The PDK used here is IHP SG13G2 with a modified .lib file: the timing, capacitance and power values were changed, while the .lef, .gds and wire RC files are unchanged. All results below are for the modified .lib, and differ from what the original PDK gives.

--- src/rtl/rvc_asap_cr_mem_if.sv ---
// -----------------------------------------------------------------------------
// rvc_asap_cr_mem_if
// Core data-memory access bundle as seen by the control-register responder.
//   CrWrEn   : write strobe for the current access
//   CrRdEn   : read strobe for the current access
//   CrAddr   : byte address ([13:12] region, [11:2] word offset)
//   CrWrData : write data
//   CrByteEn : byte-lane enables for writes
//   CrRdData : registered read data, valid one cycle after CrRdEn
// Modports: master = core side, slave = responder side.
// -----------------------------------------------------------------------------
interface rvc_asap_cr_mem_if;
   logic        CrWrEn;
   logic        CrRdEn;
   logic [31:0] CrAddr;
   logic [31:0] CrWrData;
   logic [3:0]  CrByteEn;
   logic [31:0] CrRdData;

   modport master (
      output CrWrEn, CrRdEn, CrAddr, CrWrData, CrByteEn,
      input  CrRdData
   );

   modport slave (
      input  CrWrEn, CrRdEn, CrAddr, CrWrData, CrByteEn,
      output CrRdData
   );
endinterface

--- src/rtl/rvc_asap_cr_mem.sv ---
// -----------------------------------------------------------------------------
// rvc_asap_cr_mem
// Control-register responder for the CR region (CrAddr[13:12] == 2'b10).
// Holds the RW board/VGA registers and returns synchronised, debounced board
// inputs on reads.
//   Clock, Rst          : core clock, synchronous active-high reset
//   cr (slave)          : data-memory access bundle (strobes, address, data)
//   Button_0, Button_1  : asynchronous push buttons
//   Switch[9:0]         : asynchronous slide switches
//   SEG7_0..SEG7_5      : seven-segment digit registers
//   LED[9:0]            : LED register
//   CursorH, CursorV    : VGA cursor position registers
// Word map (CrAddr[11:2]): 0..5 SEG7_0..5, 6 LED, 7 Button_0, 8 Button_1,
// 9 Switch, 10 CursorH, 11 CursorV. Offsets 7..9 are read-only.
// -----------------------------------------------------------------------------
module rvc_asap_cr_mem #(
   parameter int DEBOUNCE_CYCLES = 16
) (
   input  logic        Clock,
   input  logic        Rst,
   rvc_asap_cr_mem_if.slave cr,
   input  logic        Button_0,
   input  logic        Button_1,
   input  logic [9:0]  Switch,
   output logic [7:0]  SEG7_0,
   output logic [7:0]  SEG7_1,
   output logic [7:0]  SEG7_2,
   output logic [7:0]  SEG7_3,
   output logic [7:0]  SEG7_4,
   output logic [7:0]  SEG7_5,
   output logic [9:0]  LED,
   output logic [31:0] CursorH,
   output logic [31:0] CursorV
);

   localparam int CNT_W = $clog2(DEBOUNCE_CYCLES) + 1;
   localparam logic [CNT_W-1:0] CNT_MAX = CNT_W'(DEBOUNCE_CYCLES - 1);

   function automatic logic [31:0] merge_lanes(input logic [31:0] cur,
                                               input logic [31:0] wdata,
                                               input logic [3:0]  be);
      logic [31:0] res;
      res = cur;
      for (int b = 0; b < 4; b++)
         if (be[b]) res[b*8 +: 8] = wdata[b*8 +: 8];
      return res;
   endfunction

   logic        hit;
   logic [9:0]  offset;
   logic [31:0] rd_sel;
   wire         unused_addr_bits = ^{cr.CrAddr[31:14], cr.CrAddr[1:0]};

   // Input bit order: {Switch[9:0], Button_1, Button_0}
   logic [11:0]      raw_in;
   logic [11:0]      sync_p0;
   logic [11:0]      sync_p1;
   logic [11:0]      deb;
   logic [CNT_W-1:0] cnt [12];

   assign hit    = (cr.CrAddr[13:12] == 2'b10);
   assign offset = cr.CrAddr[11:2];
   assign raw_in = {Switch, Button_1, Button_0};

   // Stage p0/p1: two-flop synchroniser, then per-bit debounce counters
   always_ff @(posedge Clock) begin
      if (Rst) begin
         sync_p0 <= '0;
         sync_p1 <= '0;
         deb     <= '0;
         for (int i = 0; i < 12; i++) cnt[i] <= '0;
      end else begin
         sync_p0 <= raw_in;
         sync_p1 <= sync_p0;
         for (int i = 0; i < 12; i++) begin
            if (sync_p1[i] == deb[i]) begin
               cnt[i] <= '0;
            end else if (cnt[i] == CNT_MAX) begin
               deb[i] <= sync_p1[i];
               cnt[i] <= '0;
            end else begin
               cnt[i] <= cnt[i] + CNT_W'(1);
            end
         end
      end
   end

   // Write path: register outputs come straight from these flops
   always_ff @(posedge Clock) begin
      if (Rst) begin
         SEG7_0  <= '0;
         SEG7_1  <= '0;
         SEG7_2  <= '0;
         SEG7_3  <= '0;
         SEG7_4  <= '0;
         SEG7_5  <= '0;
         LED     <= '0;
         CursorH <= '0;
         CursorV <= '0;
      end else if (cr.CrWrEn && hit) begin
         case (offset)
            10'd0: if (cr.CrByteEn[0]) SEG7_0 <= cr.CrWrData[7:0];
            10'd1: if (cr.CrByteEn[0]) SEG7_1 <= cr.CrWrData[7:0];
            10'd2: if (cr.CrByteEn[0]) SEG7_2 <= cr.CrWrData[7:0];
            10'd3: if (cr.CrByteEn[0]) SEG7_3 <= cr.CrWrData[7:0];
            10'd4: if (cr.CrByteEn[0]) SEG7_4 <= cr.CrWrData[7:0];
            10'd5: if (cr.CrByteEn[0]) SEG7_5 <= cr.CrWrData[7:0];
            10'd6: begin
               // Lane 1 only carries LED[9:8]
               if (cr.CrByteEn[0]) LED[7:0] <= cr.CrWrData[7:0];
               if (cr.CrByteEn[1]) LED[9:8] <= cr.CrWrData[9:8];
            end
            10'd10: CursorH <= merge_lanes(CursorH, cr.CrWrData, cr.CrByteEn);
            10'd11: CursorV <= merge_lanes(CursorV, cr.CrWrData, cr.CrByteEn);
            default: ;
         endcase
      end
   end

   always_comb begin
      rd_sel = '0;
      if (hit) begin
         case (offset)
            10'd0:   rd_sel = {24'd0, SEG7_0};
            10'd1:   rd_sel = {24'd0, SEG7_1};
            10'd2:   rd_sel = {24'd0, SEG7_2};
            10'd3:   rd_sel = {24'd0, SEG7_3};
            10'd4:   rd_sel = {24'd0, SEG7_4};
            10'd5:   rd_sel = {24'd0, SEG7_5};
            10'd6:   rd_sel = {22'd0, LED};
            10'd7:   rd_sel = {31'd0, deb[0]};
            10'd8:   rd_sel = {31'd0, deb[1]};
            10'd9:   rd_sel = {22'd0, deb[11:2]};
            10'd10:  rd_sel = CursorH;
            10'd11:  rd_sel = CursorV;
            default: rd_sel = '0;
         endcase
      end
   end

   // Read stage: samples pre-write register values, holds when idle
   always_ff @(posedge Clock) begin
      if (Rst)            cr.CrRdData <= '0;
      else if (cr.CrRdEn) cr.CrRdData <= rd_sel;
   end

endmodule

--- src/flat_wrapper.sv ---
// flat-port wrapper written by rule: the top's interface ports become plain ports
module rvc_asap_cr_mem_flat 
#(
   parameter int DEBOUNCE_CYCLES = 16
)
  (Clock, Rst, Button_0, Button_1, Switch, SEG7_0, SEG7_1, SEG7_2, SEG7_3, SEG7_4, SEG7_5, LED, CursorH, CursorV, cr_CrWrEn, cr_CrRdEn, cr_CrAddr, cr_CrWrData, cr_CrByteEn, cr_CrRdData);
  rvc_asap_cr_mem_if cr_i ();
  input  logic Clock;
  input  logic Rst;
  input  logic Button_0;
  input  logic Button_1;
  input  logic [9:0] Switch;
  output logic [7:0] SEG7_0;
  output logic [7:0] SEG7_1;
  output logic [7:0] SEG7_2;
  output logic [7:0] SEG7_3;
  output logic [7:0] SEG7_4;
  output logic [7:0] SEG7_5;
  output logic [9:0] LED;
  output logic [31:0] CursorH;
  output logic [31:0] CursorV;
  input wire logic [$bits(cr_i.CrWrEn)-1:0] cr_CrWrEn;
  input wire logic [$bits(cr_i.CrRdEn)-1:0] cr_CrRdEn;
  input wire logic [$bits(cr_i.CrAddr)-1:0] cr_CrAddr;
  input wire logic [$bits(cr_i.CrWrData)-1:0] cr_CrWrData;
  input wire logic [$bits(cr_i.CrByteEn)-1:0] cr_CrByteEn;
  output wire logic [$bits(cr_i.CrRdData)-1:0] cr_CrRdData;
  assign cr_i.CrWrEn = cr_CrWrEn;
  assign cr_i.CrRdEn = cr_CrRdEn;
  assign cr_i.CrAddr = cr_CrAddr;
  assign cr_i.CrWrData = cr_CrWrData;
  assign cr_i.CrByteEn = cr_CrByteEn;
  assign cr_CrRdData = cr_i.CrRdData;
  rvc_asap_cr_mem #(.DEBOUNCE_CYCLES(DEBOUNCE_CYCLES)) u_core (.Clock(Clock), .Rst(Rst), .cr(cr_i), .Button_0(Button_0), .Button_1(Button_1), .Switch(Switch), .SEG7_0(SEG7_0), .SEG7_1(SEG7_1), .SEG7_2(SEG7_2), .SEG7_3(SEG7_3), .SEG7_4(SEG7_4), .SEG7_5(SEG7_5), .LED(LED), .CursorH(CursorH), .CursorV(CursorV));
endmodule
--- config.mk ---
export PLATFORM = ihp-sg13g2
export DESIGN_NAME = rvc_asap_cr_mem_flat
export DESIGN_NICKNAME = d
export VERILOG_FILES = /design/src/rtl/rvc_asap_cr_mem_if.sv /design/src/rtl/rvc_asap_cr_mem.sv /design/src/flat_wrapper.sv
export SDC_FILE = /design/constraint.sdc
export NUM_CORES = 1
export LEC_CHECK = 0
export ABC_AREA = 1
export ABC_CLOCK_PERIOD_IN_PS = 4300
export BUFFER_PORTS_ARGS = -buffer_cell sg13g2_buf_2
export CAP_MARGIN = 20
export CORE_UTILIZATION = 60
export DETAILED_ROUTE_END_ITERATION = 10
export LIB_FILES = /design/modified/sg13g2_stdcell_typ_1p20V_25C.lib
export PLACE_DENSITY = 0.86
export SYNTH_ARGS = -nofsm -noshare
export SYNTH_HDL_FRONTEND = slang
export SYNTH_SLANG_ARGS = --single-unit
--- constraint.sdc ---
create_clock -name Clock -period 4.3 [get_ports Clock]
set_input_delay 0.86 -clock Clock [delete_from_list [all_inputs] [get_ports Clock]]
set_output_delay 0.86 -clock Clock [all_outputs]
set_load 0.05 [all_outputs]
--- ihp-sg13g2_excerpts/config.mk ---
# From ihp-sg13g2/config.mk (excerpt)
# The design's config.mk overrides what is set with ?=.
export DONT_USE_CELLS += \
sg13g2_lgcp_1 \
sg13g2_sighold \
sg13g2_slgcp_1 \
sg13g2_dfrbp_2
export IO_PLACER_V ?= Metal2
export IO_PLACER_H ?= Metal3
export CORE_MARGIN ?= 17.5
export PLACE_DENSITY ?= 0.65
export MIN_ROUTING_LAYER    ?= Metal2
export MAX_ROUTING_LAYER    ?= Metal5
--- ihp-sg13g2_excerpts/tech.lef ---
# From ihp-sg13g2/lef/sg13g2_tech.lef (excerpt)
LAYER Metal2
  TYPE ROUTING ;
  DIRECTION VERTICAL ;
  PITCH 0.48 ;
  WIDTH 0.20 ;
END Metal2
LAYER Metal3
  TYPE ROUTING ;
  DIRECTION HORIZONTAL ;
  PITCH 0.42 ;
  WIDTH 0.20 ;
END Metal3
LAYER Metal4
  TYPE ROUTING ;
  DIRECTION VERTICAL ;
  PITCH 0.48 ;
  WIDTH 0.20 ;
END Metal4
LAYER Metal5
  TYPE ROUTING ;
  DIRECTION HORIZONTAL ;
  PITCH 0.42 ;
  WIDTH 0.20 ;
END Metal5
# From ihp-sg13g2/lef/sg13g2_stdcell.lef (excerpt)
SITE CoreSite
  CLASS CORE ;
  SIZE 0.48 BY 3.78 ;
END CoreSite
--- ihp-sg13g2_excerpts/setRC.tcl ---
# From ihp-sg13g2/setRC.tcl (excerpt)
# Resistance in kohm and capacitance in pF, per um of wire. Final timing uses extracted values instead.
set_layer_rc -layer Metal2 -resistance 2.53519E-03 -capacitance 1.69121E-04
set_layer_rc -layer Metal3 -resistance 1.54329E-03 -capacitance 1.82832E-04
set_layer_rc -layer Metal4 -resistance 6.31424E-04 -capacitance 1.66454E-04
set_layer_rc -layer Metal5 -resistance 6.84051E-04 -capacitance 8.57431E-05
set_wire_rc -signal -resistance 2.07259E-03 -capacitance 1.73072E-04
set_wire_rc -clock -resistance 2.48603E-03 -capacitance 1.44812E-04
--- ihp-sg13g2_excerpts/modified/cells.lib ---
/* modified .lib: these are not the original PDK's values */
/* Excerpt of the modified library that the flow read. It holds, for a selection of cell families,
   the type with the most total area after synthesis (run 1). Some cells of the worst setup path
   after layout (run 1) are included. Some of that path's arcs have their delay table, with only the
   index points near the path's slews and loads. Further tables are examples, with their first few
   index points only. Everything else is left out. */
/* /design/modified/sg13g2_stdcell_typ_1p20V_25C.lib (modified) */
library (sg13g2_stdcell_typ_1p20V_25C) {
  delay_model : table_lookup;
  capacitive_load_unit (1,pf);
  leakage_power_unit : "1pW";
  time_unit : "1ns";
  voltage_unit : "1V";
  input_threshold_pct_fall : 50;
  input_threshold_pct_rise : 50;
  nom_voltage : 1.2;
  output_threshold_pct_fall : 50;
  output_threshold_pct_rise : 50;
  slew_lower_threshold_pct_fall : 20;
  slew_lower_threshold_pct_rise : 20;
  slew_upper_threshold_pct_fall : 80;
  slew_upper_threshold_pct_rise : 80;
  power_lut_template (POWER_7x7ds1) {
    variable_1 : input_transition_time;
    variable_2 : total_output_net_capacitance;
  }
  lu_table_template (TIMING_DELAY_7x7ds1) {
    variable_1 : input_net_transition;
    variable_2 : total_output_net_capacitance;
  }
  power_lut_template (passive_POWER_7x1ds1) {
    variable_1 : input_transition_time;
  }
  cell (sg13g2_a21oi_1) {
    area : 9.072;
    cell_leakage_power : 129.359;
    pin (Y) {
      direction : "output";
      function : "!((A1*A2)+B1)";
      timing () {
        related_pin : "A1";
        timing_sense : negative_unate;
        timing_type : combinational;
        cell_rise (TIMING_DELAY_7x7ds1) {
          index_1 ("0.0186, 0.0966, 0.174");
          index_2 ("0.001, 0.0234");
          values ( \
            "0.0623906, 0.237675", \
            "0.0966216, 0.280845", \
            "0.11536, 0.317141" \
          );
        }
      }
    }
    pin (A1) {
      direction : "input";
      capacitance : 0.00286322;
    }
    pin (A2) {
      direction : "input";
      capacitance : 0.00289702;
    }
    pin (B1) {
      direction : "input";
      capacitance : 0.00273438;
    }
  }
  cell (sg13g2_and2_1) {
    area : 9.072;
    cell_leakage_power : 78.4377;
    pin (X) {
      direction : "output";
      function : "(A*B)";
      timing () {
        related_pin : "A";
        timing_sense : positive_unate;
        timing_type : combinational;
        cell_rise (TIMING_DELAY_7x7ds1) {
          index_1 ("0.0966, 0.174");
          index_2 ("0.001, 0.0234");
          values ( \
            "0.0994721, 0.169927", \
            "0.120807, 0.192097" \
          );
        }
      }
    }
    pin (A) {
      direction : "input";
      capacitance : 0.00233916;
    }
    pin (B) {
      direction : "input";
      capacitance : 0.00233323;
    }
  }
  cell (sg13g2_buf_2) {
    area : 9.072;
    pin (X) {
      direction : "output";
      function : "A";
      timing () {
        related_pin : "A";
        timing_sense : positive_unate;
        timing_type : combinational;
        cell_fall (TIMING_DELAY_7x7ds1) {
          index_1 ("0.0186, 0.0966");
          index_2 ("0.001, 0.0468");
          values ( \
            "0.0659315, 0.132373", \
            "0.105115, 0.172961" \
          );
        }
      }
    }
    pin (A) {
      direction : "input";
      capacitance : 0.00293357;
    }
  }
  cell (sg13g2_buf_8) {
    area : 23.5872;
    cell_leakage_power : 484.883;
    pin (X) {
      direction : "output";
      function : "A";
    }
    pin (A) {
      direction : "input";
      capacitance : 0.00959367;
    }
  }
  cell (sg13g2_dfrbpq_1) {
    area : 48.9888;
    cell_leakage_power : 617.724;
    pin (Q) {
      direction : "output";
      function : "IQ";
      timing () {
        related_pin : "CLK";
        timing_sense : non_unate;
        timing_type : rising_edge;
        cell_rise (TIMING_DELAY_7x7ds1) {
          index_1 ("0.0186, 0.0966");
          index_2 ("0.001, 0.0234, 0.039");
          values ( \
            "0.143807, 0.203832, 0.243682", \
            "0.178372, 0.238926, 0.278883" \
          );
        }
      }
    }
    pin (CLK) {
      direction : "input";
      capacitance : 0.00312974;
      internal_power () {
        rise_power (passive_POWER_7x1ds1) {
          index_1 ("0.0186, 0.0966");
          values ( \
            "0.00706995, 0.00682272" \
          );
        }
      }
    }
    pin (D) {
      direction : "input";
      capacitance : 0.00160417;
    }
    pin (RESET_B) {
      direction : "input";
      capacitance : 0.00574793;
    }
    ff (IQ,IQN) {
      clear : "RESET_B'";
      clocked_on : "CLK";
      next_state : "D";
    }
  }
  cell (sg13g2_inv_1) {
    area : 5.4432;
    cell_leakage_power : 39.062;
    pin (Y) {
      direction : "output";
      function : "!(A)";
      timing () {
        related_pin : "A";
        timing_sense : negative_unate;
        timing_type : combinational;
        cell_rise (TIMING_DELAY_7x7ds1) {
          index_1 ("0.0186, 0.0966");
          index_2 ("0.001, 0.0234, 0.039");
          values ( \
            "0.024472, 0.101027, 0.152483", \
            "0.0474017, 0.151581, 0.205087" \
          );
        }
      }
      internal_power () {
        related_pin : "A";
        rise_power (POWER_7x7ds1) {
          index_1 ("0.0186, 0.0966");
          index_2 ("0.001, 0.0234, 0.039");
          values ( \
            "0.00162466, 0.00208921, 0.00208282", \
            "0.00162417, 0.00183061, 0.00191264" \
          );
        }
      }
    }
    pin (A) {
      direction : "input";
      capacitance : 0.00260938;
    }
  }
  cell (sg13g2_nand2_1) {
    area : 7.2576;
    cell_leakage_power : 82.0581;
    pin (Y) {
      direction : "output";
      function : "!(A*B)";
      timing () {
        related_pin : "B";
        timing_sense : negative_unate;
        timing_type : combinational;
        cell_fall (TIMING_DELAY_7x7ds1) {
          index_1 ("0.0186, 0.0966");
          index_2 ("0.001, 0.0234, 0.039");
          values ( \
            "0.0312042, 0.114076, 0.170755", \
            "0.053128, 0.146903, 0.20428" \
          );
        }
      }
      internal_power () {
        related_pin : "B";
        rise_power (POWER_7x7ds1) {
          index_1 ("0.0186, 0.0966, 0.174");
          index_2 ("0.001, 0.0234, 0.039");
          values ( \
            "0.00138107, 0.00148553, 0.00146805", \
            "0.00127306, 0.00138915, 0.00139283", \
            "0.00135543, 0.00134549, 0.00137176" \
          );
        }
      }
    }
    pin (A) {
      direction : "input";
      capacitance : 0.0034054;
    }
    pin (B) {
      direction : "input";
      capacitance : 0.00351418;
    }
  }
  cell (sg13g2_nor2_1) {
    area : 7.2576;
    cell_leakage_power : 69.6557;
    pin (Y) {
      direction : "output";
      function : "!(A+B)";
    }
    pin (A) {
      direction : "input";
      capacitance : 0.00237173;
    }
    pin (B) {
      direction : "input";
      capacitance : 0.00227687;
    }
  }
  cell (sg13g2_nor2_2) {
    area : 10.8864;
    pin (Y) {
      direction : "output";
      function : "!(A+B)";
      timing () {
        related_pin : "A";
        timing_sense : negative_unate;
        timing_type : combinational;
        cell_rise (TIMING_DELAY_7x7ds1) {
          index_1 ("0.0186, 0.0966");
          index_2 ("0.0234, 0.039, 0.0648");
          values ( \
            "0.163553, 0.233402, 0.348411", \
            "0.210823, 0.281899, 0.397559" \
          );
        }
      }
    }
    pin (A) {
      direction : "input";
      capacitance : 0.00452659;
    }
    pin (B) {
      direction : "input";
      capacitance : 0.00437137;
    }
  }
  cell (sg13g2_o21ai_1) {
    area : 9.072;
    cell_leakage_power : 96.2464;
    pin (Y) {
      direction : "output";
      function : "!((A1+A2)*B1)";
      timing () {
        related_pin : "A2";
        timing_sense : negative_unate;
        timing_type : combinational;
        cell_fall (TIMING_DELAY_7x7ds1) {
          index_1 ("0.0966, 0.174, 0.3294, 0.6408");
          index_2 ("0.001, 0.0234");
          values ( \
            "0.080084, 0.215988", \
            "0.0963473, 0.252995", \
            "0.115586, 0.312588", \
            "0.135558, 0.402472" \
          );
        }
      }
    }
    pin (A1) {
      direction : "input";
      capacitance : 0.00357384;
    }
    pin (A2) {
      direction : "input";
      capacitance : 0.00354104;
    }
    pin (B1) {
      direction : "input";
      capacitance : 0.00340221;
    }
  }
  cell (sg13g2_tiehi) {
    area : 7.2576;
    cell_leakage_power : 37.743;
    pin (L_HI) {
      direction : "output";
      function : "1";
    }
  }
}
Results with the modified .lib:
* The excerpt's cells in the synthesized netlist (run 1) *
instances and area
  cell                           count  total area (um^2)
  dfrbpq_1                       250    12247.2
  nand2_1                        365    2649.0
  inv_1                          461    2509.3
  o21ai_1                        270    2449.4
  buf_8                          12     283.0
  nor2_1                         31     225.0
  buf_2                          18     163.3
  nor2_2                         13     141.5
  a21oi_1                        11     99.8
  and2_1                         2      18.1
  tiehi                          1      7.3
  types not in the excerpt (15)  264    2886.7
  all cells                      1698   23679.7

* Worst setup path after layout (run 1), arc by arc *
Loads are pin plus wire capacitance. Wire resistance can move a delay away from a plain table lookup.

start of the path
  path type = input -> register
  arrival at the input port = 0.8600 ns

arc by arc
  cell     timing arc  transitions   input wire delay (ns)  slew at the input (ns)  load capacitance (pF)  cell delay (ns)
  buf_2    A -> X      fall -> fall  0.0000                 0.0001                  0.0033                 0.0599
  inv_1    A -> Y      fall -> rise  0.0000                 0.0197                  0.0044                 0.0365
  nand2_1  B -> Y      rise -> fall  0.0000                 0.0301                  0.0052                 0.0503
  nor2_2   A -> Y      fall -> rise  0.0000                 0.0372                  0.0277                 0.1940
  buf_1    A -> X      rise -> rise  0.0007                 0.1989                  0.0359                 0.2274
  and2_1   A -> X      rise -> rise  0.0002                 0.1644                  0.0094                 0.1447
  buf_1    A -> X      rise -> rise  0.0001                 0.0538                  0.0470                 0.2115
  nand2_2  A -> Y      rise -> fall  0.0006                 0.2117                  0.0179                 0.1082
  nor2_2   B -> Y      fall -> rise  0.0001                 0.0829                  0.0139                 0.1443
  buf_1    A -> X      rise -> rise  0.0000                 0.1840                  0.0450                 0.2515
  o21ai_1  A2 -> Y     rise -> fall  0.0002                 0.2038                  0.0051                 0.1300
  inv_1    A -> Y      fall -> rise  0.0000                 0.0777                  0.0079                 0.0717
  o21ai_1  B1 -> Y     rise -> fall  0.0001                 0.0584                  0.0059                 0.0819
  inv_1    A -> Y      fall -> rise  0.0001                 0.0757                  0.0044                 0.0558

at the end point
  arrival = 2.6301 ns
  required time = 4.5254 ns
  path slack = 1.8953 ns

Results with the modified .lib:
==> run_results.csv, run 1 <==
group,metric,value,unit
worst_setup_path,end_kind,"flop",
power_and_ir_drop,swShare,0.2195,
floorplan,tap_cells,0,
synth,ys_seq_area_frac,0.5172,
route,wl_metal3,19540,µm
power_and_ir_drop,peakVddDrop,3.900,mV
route,drc_errors,0,
timing,slew_violations,0,
clocking,clk_latency,330,ps
floorplan,chipHeight,233.7,µm
worst_setup_path,slowest_delay,250,ps
timing,fin_tns_setup,0,ps
route,wl_metal2,26030,µm
power_and_ir_drop,comb_power_share,0.035,
timing,hold_violations,0,
global_routing,grt_pass1_vias,11150,
clocking,cts_tree,"done",
synth,muxShareOfSynthArea,0,
synth,syn_inst,1698,
timing,timing.fmax,415.8,MHz
worst_setup_path,crit_fanout,8,
clocking,max-clock-path-buffers,3,
floorplan,io_pins,238,
finish,area_growth_syn_to_layout,21.26,%
route,firstDrtPassIters,6,
synth,yosys.area_share.simple,0.2127,
timing,post-route-period-util,0.5592,
timing,clock_skew,4.930,ps
floorplan,core-area,38970,µm²
synth,yosys_register_bits,250,
clocking,path_clk_slew,30,ps
worst_hold_path,hp-class,"flop to flop",
timing,fin_ws,1895,ps
power_and_ir_drop,net-switching-power,0.8271,mW
worst_setup_path,crit_end,"u_core.LED[7]$_SDFFE_PP0P_",
run_status,status,"finished clean",
synth,synth_comb_area_leader,"simple AND/OR/NAND/NOR gates",
power_and_ir_drop,leakage,618.7,nW
synth,yosysTopAreaCell,"dfrbpq_1",
synth,avgSynthCellArea,13.95,µm²
floorplan,die_w,233.7,µm
timing,rsz0062_at_grt,"false",
clocking,postCtsSetupBuffers,0,
run,maxCapViolations,0,
worst_setup_path,r2r_end,"u_core.cnt[10][2]$_SDFF_PP0_",
floorplan,rows,52,
worst_setup_path,crit_type,"input port to flop",
clocking,htree_levels,3,
clocking,cts_hold_buf,0,
synth,synth_compound_area_frac,0.1077,
synth,synth_most_common_cell,"inv_1",
global_routing,grt_pass1_wl,75440,µm
synth,synth-main-ff-cell,"dfrbpq_1",
route,top_layer,"Metal5",
synth,synth_top_area_frac,0.5172,
worst_setup_path,r2r_start,"u_core.deb[10]$_SDFFE_PP0P_",
route,routedWlPerCell,22.07,µm
power_and_ir_drop,share_seq_of_total_power,0.538,
worst_setup_path,cp_top_family,"buffers and inverters",
synth,synth_xor_area_frac,0,
synth,synthesis.area,23680,µm²
worst_setup_path,critical_path.cell_chain,"buf_2 > inv_1 > nand2_1 > nor2_2 > buf_1 > and2_1 > buf_1 > nand2_2 > nor2_2 > buf_1 > o21ai_1 > inv_1 > o21ai_1 > inv_1",
global_routing,antenna_found_initial,0,
floorplan,die-area,54600,µm²
timing,worst_pin_slew,591.5,ps
clocking,cts_root_buffer,"buf_8",
placed_design,routabilityCongestion,0.5135,
synth,synth.area.top_cells,"dfrbpq_1 52%, nand2_1 11%, inv_1 11%",
placed_design,dpl.hpwl,38540,µm
route,wl_metal4,3324,µm
worst_setup_path,startpoint,"cr_CrAddr[7]",
timing,drv_fanout,0,
clocking,ctsResizeCount,0,
timing,min_period,2405,ps
finish,antennaDiodeCount,0,
timing,setup_viol,0,
worst_setup_path,arrival,2630,ps
power_and_ir_drop,p_int,2.940,mW
finish,drive_gt1_frac,0.1444,
clocking,clkSinkCount,250,
route,finalWirelength,49070,µm
placed_design,io_buffer_count,217,
route,dr.first_iter.drc_count,835,
synth,yosys_warnings,1,
placed_design,preCtsSetupSlack,1610,ps
worst_setup_path,crit_slowest_cell,"buf_1",
route,ant_nets,0,
global_routing,grt_max_degree,9,
route,viasPerCell,5.281,
floorplan,start_util,0.6077,
synth,ys_types,26,
finish,nets,2308,
worst_setup_path,cp-start-kind,"input port",
global_routing,grt_usage,0.1168,
power_and_ir_drop,p_clk_frac,0.427,
synth,yosys-top-cells-count,"461 x inv_1, 365 x nand2_1, 270 x o21ai_1, 250 x dfrbpq_1",
global_routing,grt_overflow,0,
power_and_ir_drop,powerDensity,131.2,nW/µm²
worst_setup_path,rr_worst_depth,7,
worst_setup_path,rrSetupSlack,3210,ps
clocking,cts_buffers,41,
route,num_vias,11740,
worst_setup_path,cp.required,4530,ps
timing,max_slew_margin,0.7641,
worst_setup_path,crit_cells,14,
worst_setup_path,path_buf_inv,7,
-- metal layers --
layer,vias up,global-route usage
Metal5,-,0.0005086
Metal4,28,0.008699
Metal3,522,0.1685
Metal2,5068,0.3048
Metal1,6121,-
-- cell usage in the layout, fill, tap and decap left out, types with 5 or more instances in the layout --
master    instances
inv_1           461
nand2_1         365
o21ai_1         270
dfrbpq_1        250
tiehi           250
buf_2           218
buf_1            97
nand4_1          59
nand3_1          59
buf_16           32
nand2b_1         31
nand2_2          31
nor2_1           31
nor2_2           13
nand3b_1         13
a21oi_1          11
buf_8             9
inv_4             6
inv_8             6
inv_2             5
-- logic make-up after synthesis --
| family | count (synthesis) |
|---|---|
| AO/OA/AOI/OAI | 281 |
| buffers and inverters | 558 |
| flip-flops | 250 |
| other | 1 |
| AND/OR/NAND/NOR | 608 |
-- worst min path at each step --
| stage | slack (ps) | start | end | depth (start not counted) |
|---|---|---|---|---|
| 6_report | 240 | u_core.sync_p0[9]$_SDFF_PP0_ | u_core.sync_p1[9]$_SDFF_PP0_ | 2 |
| 5_1_grt | 250 | u_core.sync_p0[0]$_SDFF_PP0_ | u_core.sync_p1[0]$_SDFF_PP0_ | 2 |
| 4_1_cts | 240 | u_core.sync_p0[0]$_SDFF_PP0_ | u_core.sync_p1[0]$_SDFF_PP0_ | 2 |
| 3_5_place_dp | 230 | u_core.sync_p0[9]$_SDFF_PP0_ | u_core.sync_p1[9]$_SDFF_PP0_ | 2 |
| 3_3_place_gp | 230 | u_core.sync_p0[2]$_SDFF_PP0_ | u_core.sync_p1[2]$_SDFF_PP0_ | 2 |
| 2_1_floorplan | 230 | u_core.sync_p0[0]$_SDFF_PP0_ | u_core.sync_p1[0]$_SDFF_PP0_ | 2 |
-- power by group through the flow --
stage	registers (mW)	clock network [mW]	logic, mW
6_report	2.03	1.61	0.131
5_1_grt	2.03	1.71	0.147
3_3_place_gp	2.04	0	0.120
3_5_place_dp	2.04	0	0.123
2_1_floorplan	2.04	0	0.0785
4_1_cts	2.03	1.62	0.124
-- worst reg2reg max path, delay by kind of cell (launching register included) --
family	cells	stage delay, ps
buffers and inverters	2	170
DFF	1	170
AOI/OAI and AO/OA	3	420
and+or+nand+nor	2	200
-- cell type report --
class / count / area (µm²)
tie: 250 / 1814
inverter: 477 / 2702
timing repair buffer: 315 / 2682
sequential: 250 / 12250
fill: 1767 / 10250
clock buffer: 41 / 1664
multi-input combinational: 889 / 7586
clock inverter: 1 / 18.14
-- flip-flops by register name (all words and copies together) (netlist names) --
signal,flops
u_core.sync_p0,12
u_core.LED,10
u_core.cr.CrRdData,32
u_core.SEG7_5,8
u_core.SEG7_0,8
u_core.SEG7_1,8
u_core.SEG7_4,8
u_core.CursorV,32
u_core.CursorH,32
u_core.SEG7_3,8
u_core.cnt,60
u_core.SEG7_2,8
u_core.deb,12
u_core.sync_p1,12
-- through the flow --
step / area (µm²) / utilization / total power, mW / hold slack [ps] / std cells
global placement: 27030 / 0.6937 / 2.164 / 230.2 / 2181
detailed placement: 27030 / 0.6937 / 2.168 / 232.8 / 2181
finish: 28710 / 0.7369 / 3.768 / 239.8 / 2223
global route: 28710 / 0.7369 / 3.880 / 249.3 / 2223
CTS: 28710 / 0.7369 / 3.774 / 238.6 / 2223
floorplan: 25490 / - / 2.123 / 227.5 / 1947
No activity file was read; power rests on OpenSTA's default activity.
==> inputs of run 2 (changes only) <==
- ABC_AREA: 1 -> 0
- ABC_CLOCK_PERIOD_IN_PS: 4300 -> 2200
- CORE_UTILIZATION: 60 -> 50
- PLACE_DENSITY: 0.86 -> 0.78
- clock period: 4.3 -> 2.2 ns (I/O delays scaled with it)
Results with the modified .lib:
==> run_results.csv, run 2 <==
group,metric,value,unit
run_status,status,"finished clean",
worst_setup_path,critical_path.cell_chain,"buf_2 > or4_1 > nor4_1 > buf_2 > buf_2 > nand3_1 > buf_4 > o21ai_1",
finish,regMostFlops,"u_core.cnt",
timing,max_slew_margin,0.8261,
synth,yosysTopAreaCell,"dfrbpq_1",
power_and_ir_drop,powerDensity,274.9,nW/µm²
worst_setup_path,cp-start-kind,"input port",
power_and_ir_drop,p_int,5.792,mW
worst_setup_path,crit_fanout,7,
finish,nFillCells,1944,
power_and_ir_drop,total_power,7.389,mW
synth,ys_types,32,
placed_design,routabilityCongestion,0.5678,
floorplan,rows,53,
worst_setup_path,r2r_start,"u_core.SEG7_0[0]$_SDFFE_PP0P_",
timing,setup_viol,0,
synth,synthesis.area,21100,µm²
timing,timing.fmax,539.3,MHz
finish,instances_no_fill,1614,
worst_setup_path,cp.required,2390,ps
synth,yosys-top-cells-count,"250 x dfrbpq_1, 111 x nor2b_1, 109 x mux2_1, 76 x nor2_1, 70 x o21ai_1",
global_routing,grtUsagemetal3,0.1526,
run,maxCapViolations,0,
finish,area_growth_syn_to_layout,27.42,%
timing,rsz0062_at_grt,"false",
floorplan,die_w,240.4,µm
synth,yosys_register_bits,250,
global_routing,grt_usage,0.1019,
worst_setup_path,crit_top_cell,"buf_2",
synth,yosys_warnings,1,
route,dr.first_iter.drc_count,642,
clocking,cts_hold_buf,0,
synth,avgSynthCellArea,19.74,µm²
route,viasPerCell,5.538,
worst_setup_path,slowest_delay,400,ps
timing,post-route-period-util,0.8428,
global_routing,grt_pass1_wl,68080,µm
worst_setup_path,end_kind,"flop",
finish,final_cell_mix,"250 x dfrbpq_1, 250 x tiehi, 236 x buf_2",
power_and_ir_drop,net-switching-power,1.597,mW
synth,synth_top_area_frac,0.5805,
route,drc_errors,0,
worst_setup_path,arrival,2040,ps
route,routedWlPerCell,27.96,µm
clocking,clk_latency,330,ps
worst_setup_path,rr_worst_depth,5,
power_and_ir_drop,leakage,780.4,nW
global_routing,grt_pass1_vias,9290,
timing,worst_pin_slew,436.1,ps
clocking,cts_buffers,41,
clocking,clkSinkCount,250,
timing,hold_violations,0,
power_and_ir_drop,peakVddDrop,3.648,mV
global_routing,top_usage_layer,"Metal2",
placed_design,io_buffer_count,217,
timing,slew_violations,0,
worst_setup_path,rrSetupSlack,1010,ps
worst_hold_path,hold_path_depth,1,
synth,syn_inst,1069,
finish,regArea,12250,µm²
route,num_vias,8939,
synth,synth.area.top_cells,"dfrbpq_1 58%, mux2_1 9.4%, nor2b_1 4.8%",
clocking,max-clock-path-buffers,3,
worst_hold_path,worstHoldStart,"u_core.cnt[2][4]$_SDFF_PN0_",
timing,drv_fanout,0,
worst_setup_path,r2r_end,"u_core.cr.CrRdData[0]$_SDFFE_PP0P_",
global_routing,metal2_usage,0.2653,
power_and_ir_drop,comb_power_share,0.038,
clocking,path_clk_slew,30,ps
finish,drive_gt1_frac,0.1964,
placed_design,dpl.hpwl,36080,µm
finish,largest_reg_flops,60,
clocking,ctsResizeCount,0,
clocking,postCtsSetupBuffers,0,
worst_setup_path,crit_type,"input port to flop",
worst_hold_path,hold_end,"u_core.cnt[2][4]$_SDFF_PN0_",
power_and_ir_drop,p_clk_frac,0.425,
clocking,cts_tree,"done",
synth,synth_most_common_cell,"dfrbpq_1",
route,ant_nets,0,
placed_design,place_inst,1572,
power_and_ir_drop,swShare,0.2161,
floorplan,core-area,41060,µm²
global_routing,antenna_found_initial,0,
global_routing,metal4_usage,0.001737,
floorplan,io_pins,238,
timing,clock_skew,13.37,ps
clocking,cts_root_buffer,"buf_8",
global_routing,grt_max_degree,9,
synth,ys_seq_area_frac,0.5805,
floorplan,die-area,57800,µm²
floorplan,start_util,0.5138,
worst_hold_path,hp-class,"flop to flop",
floorplan,chipHeight,240.4,µm
route,finalWirelength,45130,µm
worst_setup_path,crit_slowest_cell,"nor4_1",
route,firstDrtPassIters,5,
clocking,htree_levels,3,
timing,min_period,1854,ps
timing,fin_tns_setup,0,ps
global_routing,grt_overflow,0,
power_and_ir_drop,share_seq_of_total_power,0.537,
synth,synth-main-ff-cell,"dfrbpq_1",
finish,multiInputGateArea,8174,µm²
finish,antennaDiodeCount,0,
finish,nets,1699,
floorplan,tap_cells,0,
==> run 2: cells by family after synthesis <==
logic type / Yosys count / synth area share
AND/OR/NAND/NOR: 432 / 0.1893
buffers and inverters: 80 / 0.03174
other: 1 / 0.0003440
AO/OA/AOI/OAI: 148 / 0.06950
multiplexers: 110 / 0.09555
flip-flops: 250 / 0.5805
XOR/XNOR: 48 / 0.03303
==> run 2: layout make-up <==
cell class,instances,share of cell area
Clock buffer,41,0.06189
Clock inverter,1,0.0006749
Inverter,8,0.001620
Multi-Input combinational cell,738,0.3041
Sequential cell,250,0.4556
Tie cell,250,0.06749
Timing Repair Buffer,326,0.1087
==> run 2: layer usage <==
metal	vias up	routed length (µm)
Metal1	4725	-
Metal2	4029	24920
Metal3	185	18910
Metal4	0	1306
Metal5	-	0
==> run 2: worst max path at each step <==
stage,start,endpoint,slack [ps]
after floorplan,cr_CrAddr[6],u_core.cr.CrRdData[12]$_SDFFE_PP0P_,430
after global placement,cr_CrAddr[6],u_core.SEG7_5[4]$_SDFFE_PP0P_,40
after detailed placement,cr_CrAddr[6],u_core.SEG7_5[4]$_SDFFE_PP0P_,7
after CTS,cr_CrAddr[6],u_core.SEG7_5[4]$_SDFFE_PP0P_,350
after global routing,cr_CrAddr[7],u_core.SEG7_5[4]$_SDFFE_PP0P_,270
final,cr_CrAddr[6],u_core.SEG7_5[2]$_SDFFE_PP0P_,350
==> run 2: critical path: cells and delay by family <==
kind                   cells  cell delay [ps]
buffers and inverters      4              600
and+or+nand+nor            3              860
AOI/OAI and AO/OA          1              140
==> run 2: power groups by stage <==
stage	clock network (mW)	logic, mW	registers (mW)
2_1_floorplan	0	0.176	4.00
3_3_place_gp	0	0.266	4.00
3_5_place_dp	0	0.270	4.00
4_1_cts	3.18	0.272	3.97
5_1_grt	3.34	0.313	3.97
6_report	3.14	0.284	3.97
==> run 2: through the flow <==
step	area, µm²	utilization	hold slack, ps	worst slack [ps]
after CTS	26880	0.6547	267.8	353.6
after global routing	26880	0.6547	251.5	271.0
after floorplan	22910	-	249.0	425.4
after global placement	25200	0.6137	257.5	37.45
final	26880	0.6547	264.6	345.8
after detailed placement	25200	0.6137	259.5	6.863
==> inputs of run 3 (changes only) <==
- ABC_CLOCK_PERIOD_IN_PS: 2200 -> 1700
- clock period: 2.2 -> 1.7 ns (I/O delays scaled with it)
Results with the modified .lib:
==> run_results.csv, run 3 (synthesis gave the netlist of run 2 again) <==
group,metric,value,unit
run_status,status,"finished clean",
power_and_ir_drop,p_int,7.506,mW
clocking,max-clock-path-buffers,3,
worst_setup_path,crit_fanout,8,
finish,final_util,0.6640,
route,viasPerCell,5.501,
route,num_vias,9027,
clocking,cts_tree,"done",
timing,worst_pin_slew,357.8,ps
global_routing,grt_max_degree,9,
finish,regMostFlops,"u_core.cnt",
clocking,clk_latency,340,ps
power_and_ir_drop,share_seq_of_total_power,0.534,
power_and_ir_drop,peakVddDrop,6.390,mV
placed_design,preCtsSetupSlack,-267.3,ps
power_and_ir_drop,swShare,0.2192,
worst_setup_path,slowest_delay,320,ps
global_routing,antenna_found_initial,0,
route,routedWlPerCell,27.41,µm
global_routing,grt_pass1_wl,68230,µm
timing,fin_ws,82.14,ps
worst_setup_path,crit_type,"input port to flop",
worst_setup_path,rrSetupSlack,550,ps
finish,area_growth_syn_to_layout,29.24,%
placed_design,dpl.hpwl,35940,µm
clocking,cts_hold_buf,0,
worst_hold_path,hp-class,"input port to flop",
clocking,cts_buffers,41,
placed_design,routabilityCongestion,0.5722,
finish,nFillCells,1945,
floorplan,chipHeight,240.4,µm
placed_design,place_area,25560,µm²
worst_setup_path,path_buf_inv,2,
clocking,clkSinkCount,250,
finish,largest_reg_flops,60,
worst_setup_path,end_kind,"flop",
worst_setup_path,cp.required,1900,ps
route,finalWirelength,44970,µm
worst_setup_path,cp_top_family,"simple AND/OR/NAND/NOR gates",
timing,post-route-period-util,0.9517,
timing,slew_violations,0,
clocking,cts_root_buffer,"buf_8",
timing,rsz0062_at_grt,"false",
finish,multiInputGateArea,8192,µm²
worst_setup_path,r2r_end,"u_core.cr.CrRdData[0]$_SDFFE_PP0P_",
worst_hold_path,hold_path_depth,2,
finish,final_cell_area,27270,µm²
clocking,htree_levels,3,
worst_setup_path,crit_slowest_cell,"or4_1",
power_and_ir_drop,comb_power_share,0.040,
timing,clock_skew,11.87,ps
floorplan,io_pins,238,
route,ant_nets,0,
timing,min_period,1618,ps
floorplan,die-area,57800,µm²
timing,fin_tns_setup,0,ps
timing,setup_viol,0,
power_and_ir_drop,net-switching-power,2.107,mW
placed_design,io_buffer_count,217,
power_and_ir_drop,powerDensity,352.6,nW/µm²
global_routing,grt_overflow,0,
finish,antennaDiodeCount,0,
route,drc_errors,0,
worst_setup_path,rr_worst_depth,5,
worst_setup_path,crit_cells,7,
worst_setup_path,cp-start-kind,"input port",
finish,nets,1726,
worst_setup_path,crit_end,"u_core.CursorH[24]$_SDFFE_PP0P_",
timing,drv_fanout,0,
floorplan,tap_cells,0,
worst_setup_path,startpoint,"cr_CrAddr[6]",
global_routing,grt_usage,0.1019,
timing,max_slew_margin,0.8573,
floorplan,rows,53,
power_and_ir_drop,p_clk_frac,0.426,
global_routing,grt_pass1_vias,9343,
route,dr.first_iter.drc_count,627,
power_and_ir_drop,leakage,765.9,nW
finish,final_cell_mix,"250 x dfrbpq_1, 250 x tiehi, 240 x buf_2",
floorplan,start_util,0.5138,
timing,hold_violations,0,
finish,regArea,12250,µm²
route,firstDrtPassIters,5,
finish,drive_gt1_frac,0.2060,
floorplan,die_w,240.4,µm
worst_setup_path,arrival,1820,ps
worst_setup_path,critical_path.cell_chain,"buf_2 > or4_1 > or2_1 > nor4_2 > buf_8 > mux2_1 > nor2b_1",
run,maxCapViolations,0,
timing,timing.fmax,618.1,MHz
clocking,path_clk_slew,30,ps
worst_setup_path,r2r_start,"u_core.SEG7_4[0]$_SDFFE_PP0P_",
floorplan,core-area,41060,µm²
run 3: changes by cell type in the layout (fill, tap and decap cells not counted), moves of 4 or more:
cell   previous run  this run
buf_8            11        17
buf_1            75        83
buf_2           236       240
buf_4            13        22
run 3: timing repair:
item	4_1_cts	5_1_grt
setup buffers	0	1
endpoints found under the setup margin	0	5
resized for setup	0	2
run 3: through the flow:
| stage | total power [mW] | cells | hold WS [ps] |
|---|---|---|---|
| floorplan | 5.403 | 1318 | 249.0 |
| global placement | 5.539 | 1596 | 257.6 |
| detailed placement | 5.547 | 1598 | 261.1 |
| CTS | 9.631 | 1640 | 181.8 |
| global route | 9.899 | 1641 | 170.9 |
| finish | 9.614 | 1641 | 205.1 |
run 3: per-layer routing:
| layer | vias up | global-route usage | wire (µm) |
|---|---|---|---|
| Metal2 | 4071 | 0.2657 | 24840 |
| Metal4 | 0 | 0.001813 | 1362 |
| Metal3 | 188 | 0.1523 | 18770 |
| Metal5 | - | 0 | 0 |
| Metal1 | 4768 | - | - |
run 3: layout make-up:
class | instances | share of cell area
multi-input combinational | 738 | 0.3004
clock buffer | 41 | 0.06102
sequential | 250 | 0.4492
tie | 250 | 0.06654
clock inverter | 1 | 0.0006654
timing repair buffer | 353 | 0.1206
inverter | 8 | 0.001597
run 3: worst register-to-register path: stages (launching register included):
cell and delay, ps:
dfrbpq_1 180, mux2_1 170, a22oi_1 140, nor2_1 90, nor4_1 280, a221oi_1 160
run 3: power groups by stage:
| stage | registers [mW] | clock network (mW) | logic (mW) |
|---|---|---|---|
| after floorplan | 5.18 | 0 | 0.228 |
| after detailed placement | 5.18 | 0 | 0.366 |
| after global placement | 5.18 | 0 | 0.359 |
| after global routing | 5.13 | 4.34 | 0.422 |
| final | 5.13 | 4.10 | 0.382 |
| after CTS | 5.13 | 4.13 | 0.368 |
run 3: worst min-delay path by stage:
stage / startpoint / to / slack [ps]
global placement: u_core.cnt[5][4]$_SDFF_PN0_ / u_core.cnt[5][4]$_SDFF_PN0_ / 260
floorplan: u_core.cnt[0][4]$_SDFF_PN0_ / u_core.cnt[0][4]$_SDFF_PN0_ / 250
global route: Button_1 / u_core.sync_p0[1]$_SDFF_PP0_ / 170
detailed placement: u_core.cnt[10][4]$_SDFF_PP0_ / u_core.cnt[10][4]$_SDFF_PP0_ / 260
finish: Switch[8] / u_core.sync_p0[10]$_SDFF_PP0_ / 210
CTS: Button_1 / u_core.sync_p0[1]$_SDFF_PP0_ / 180
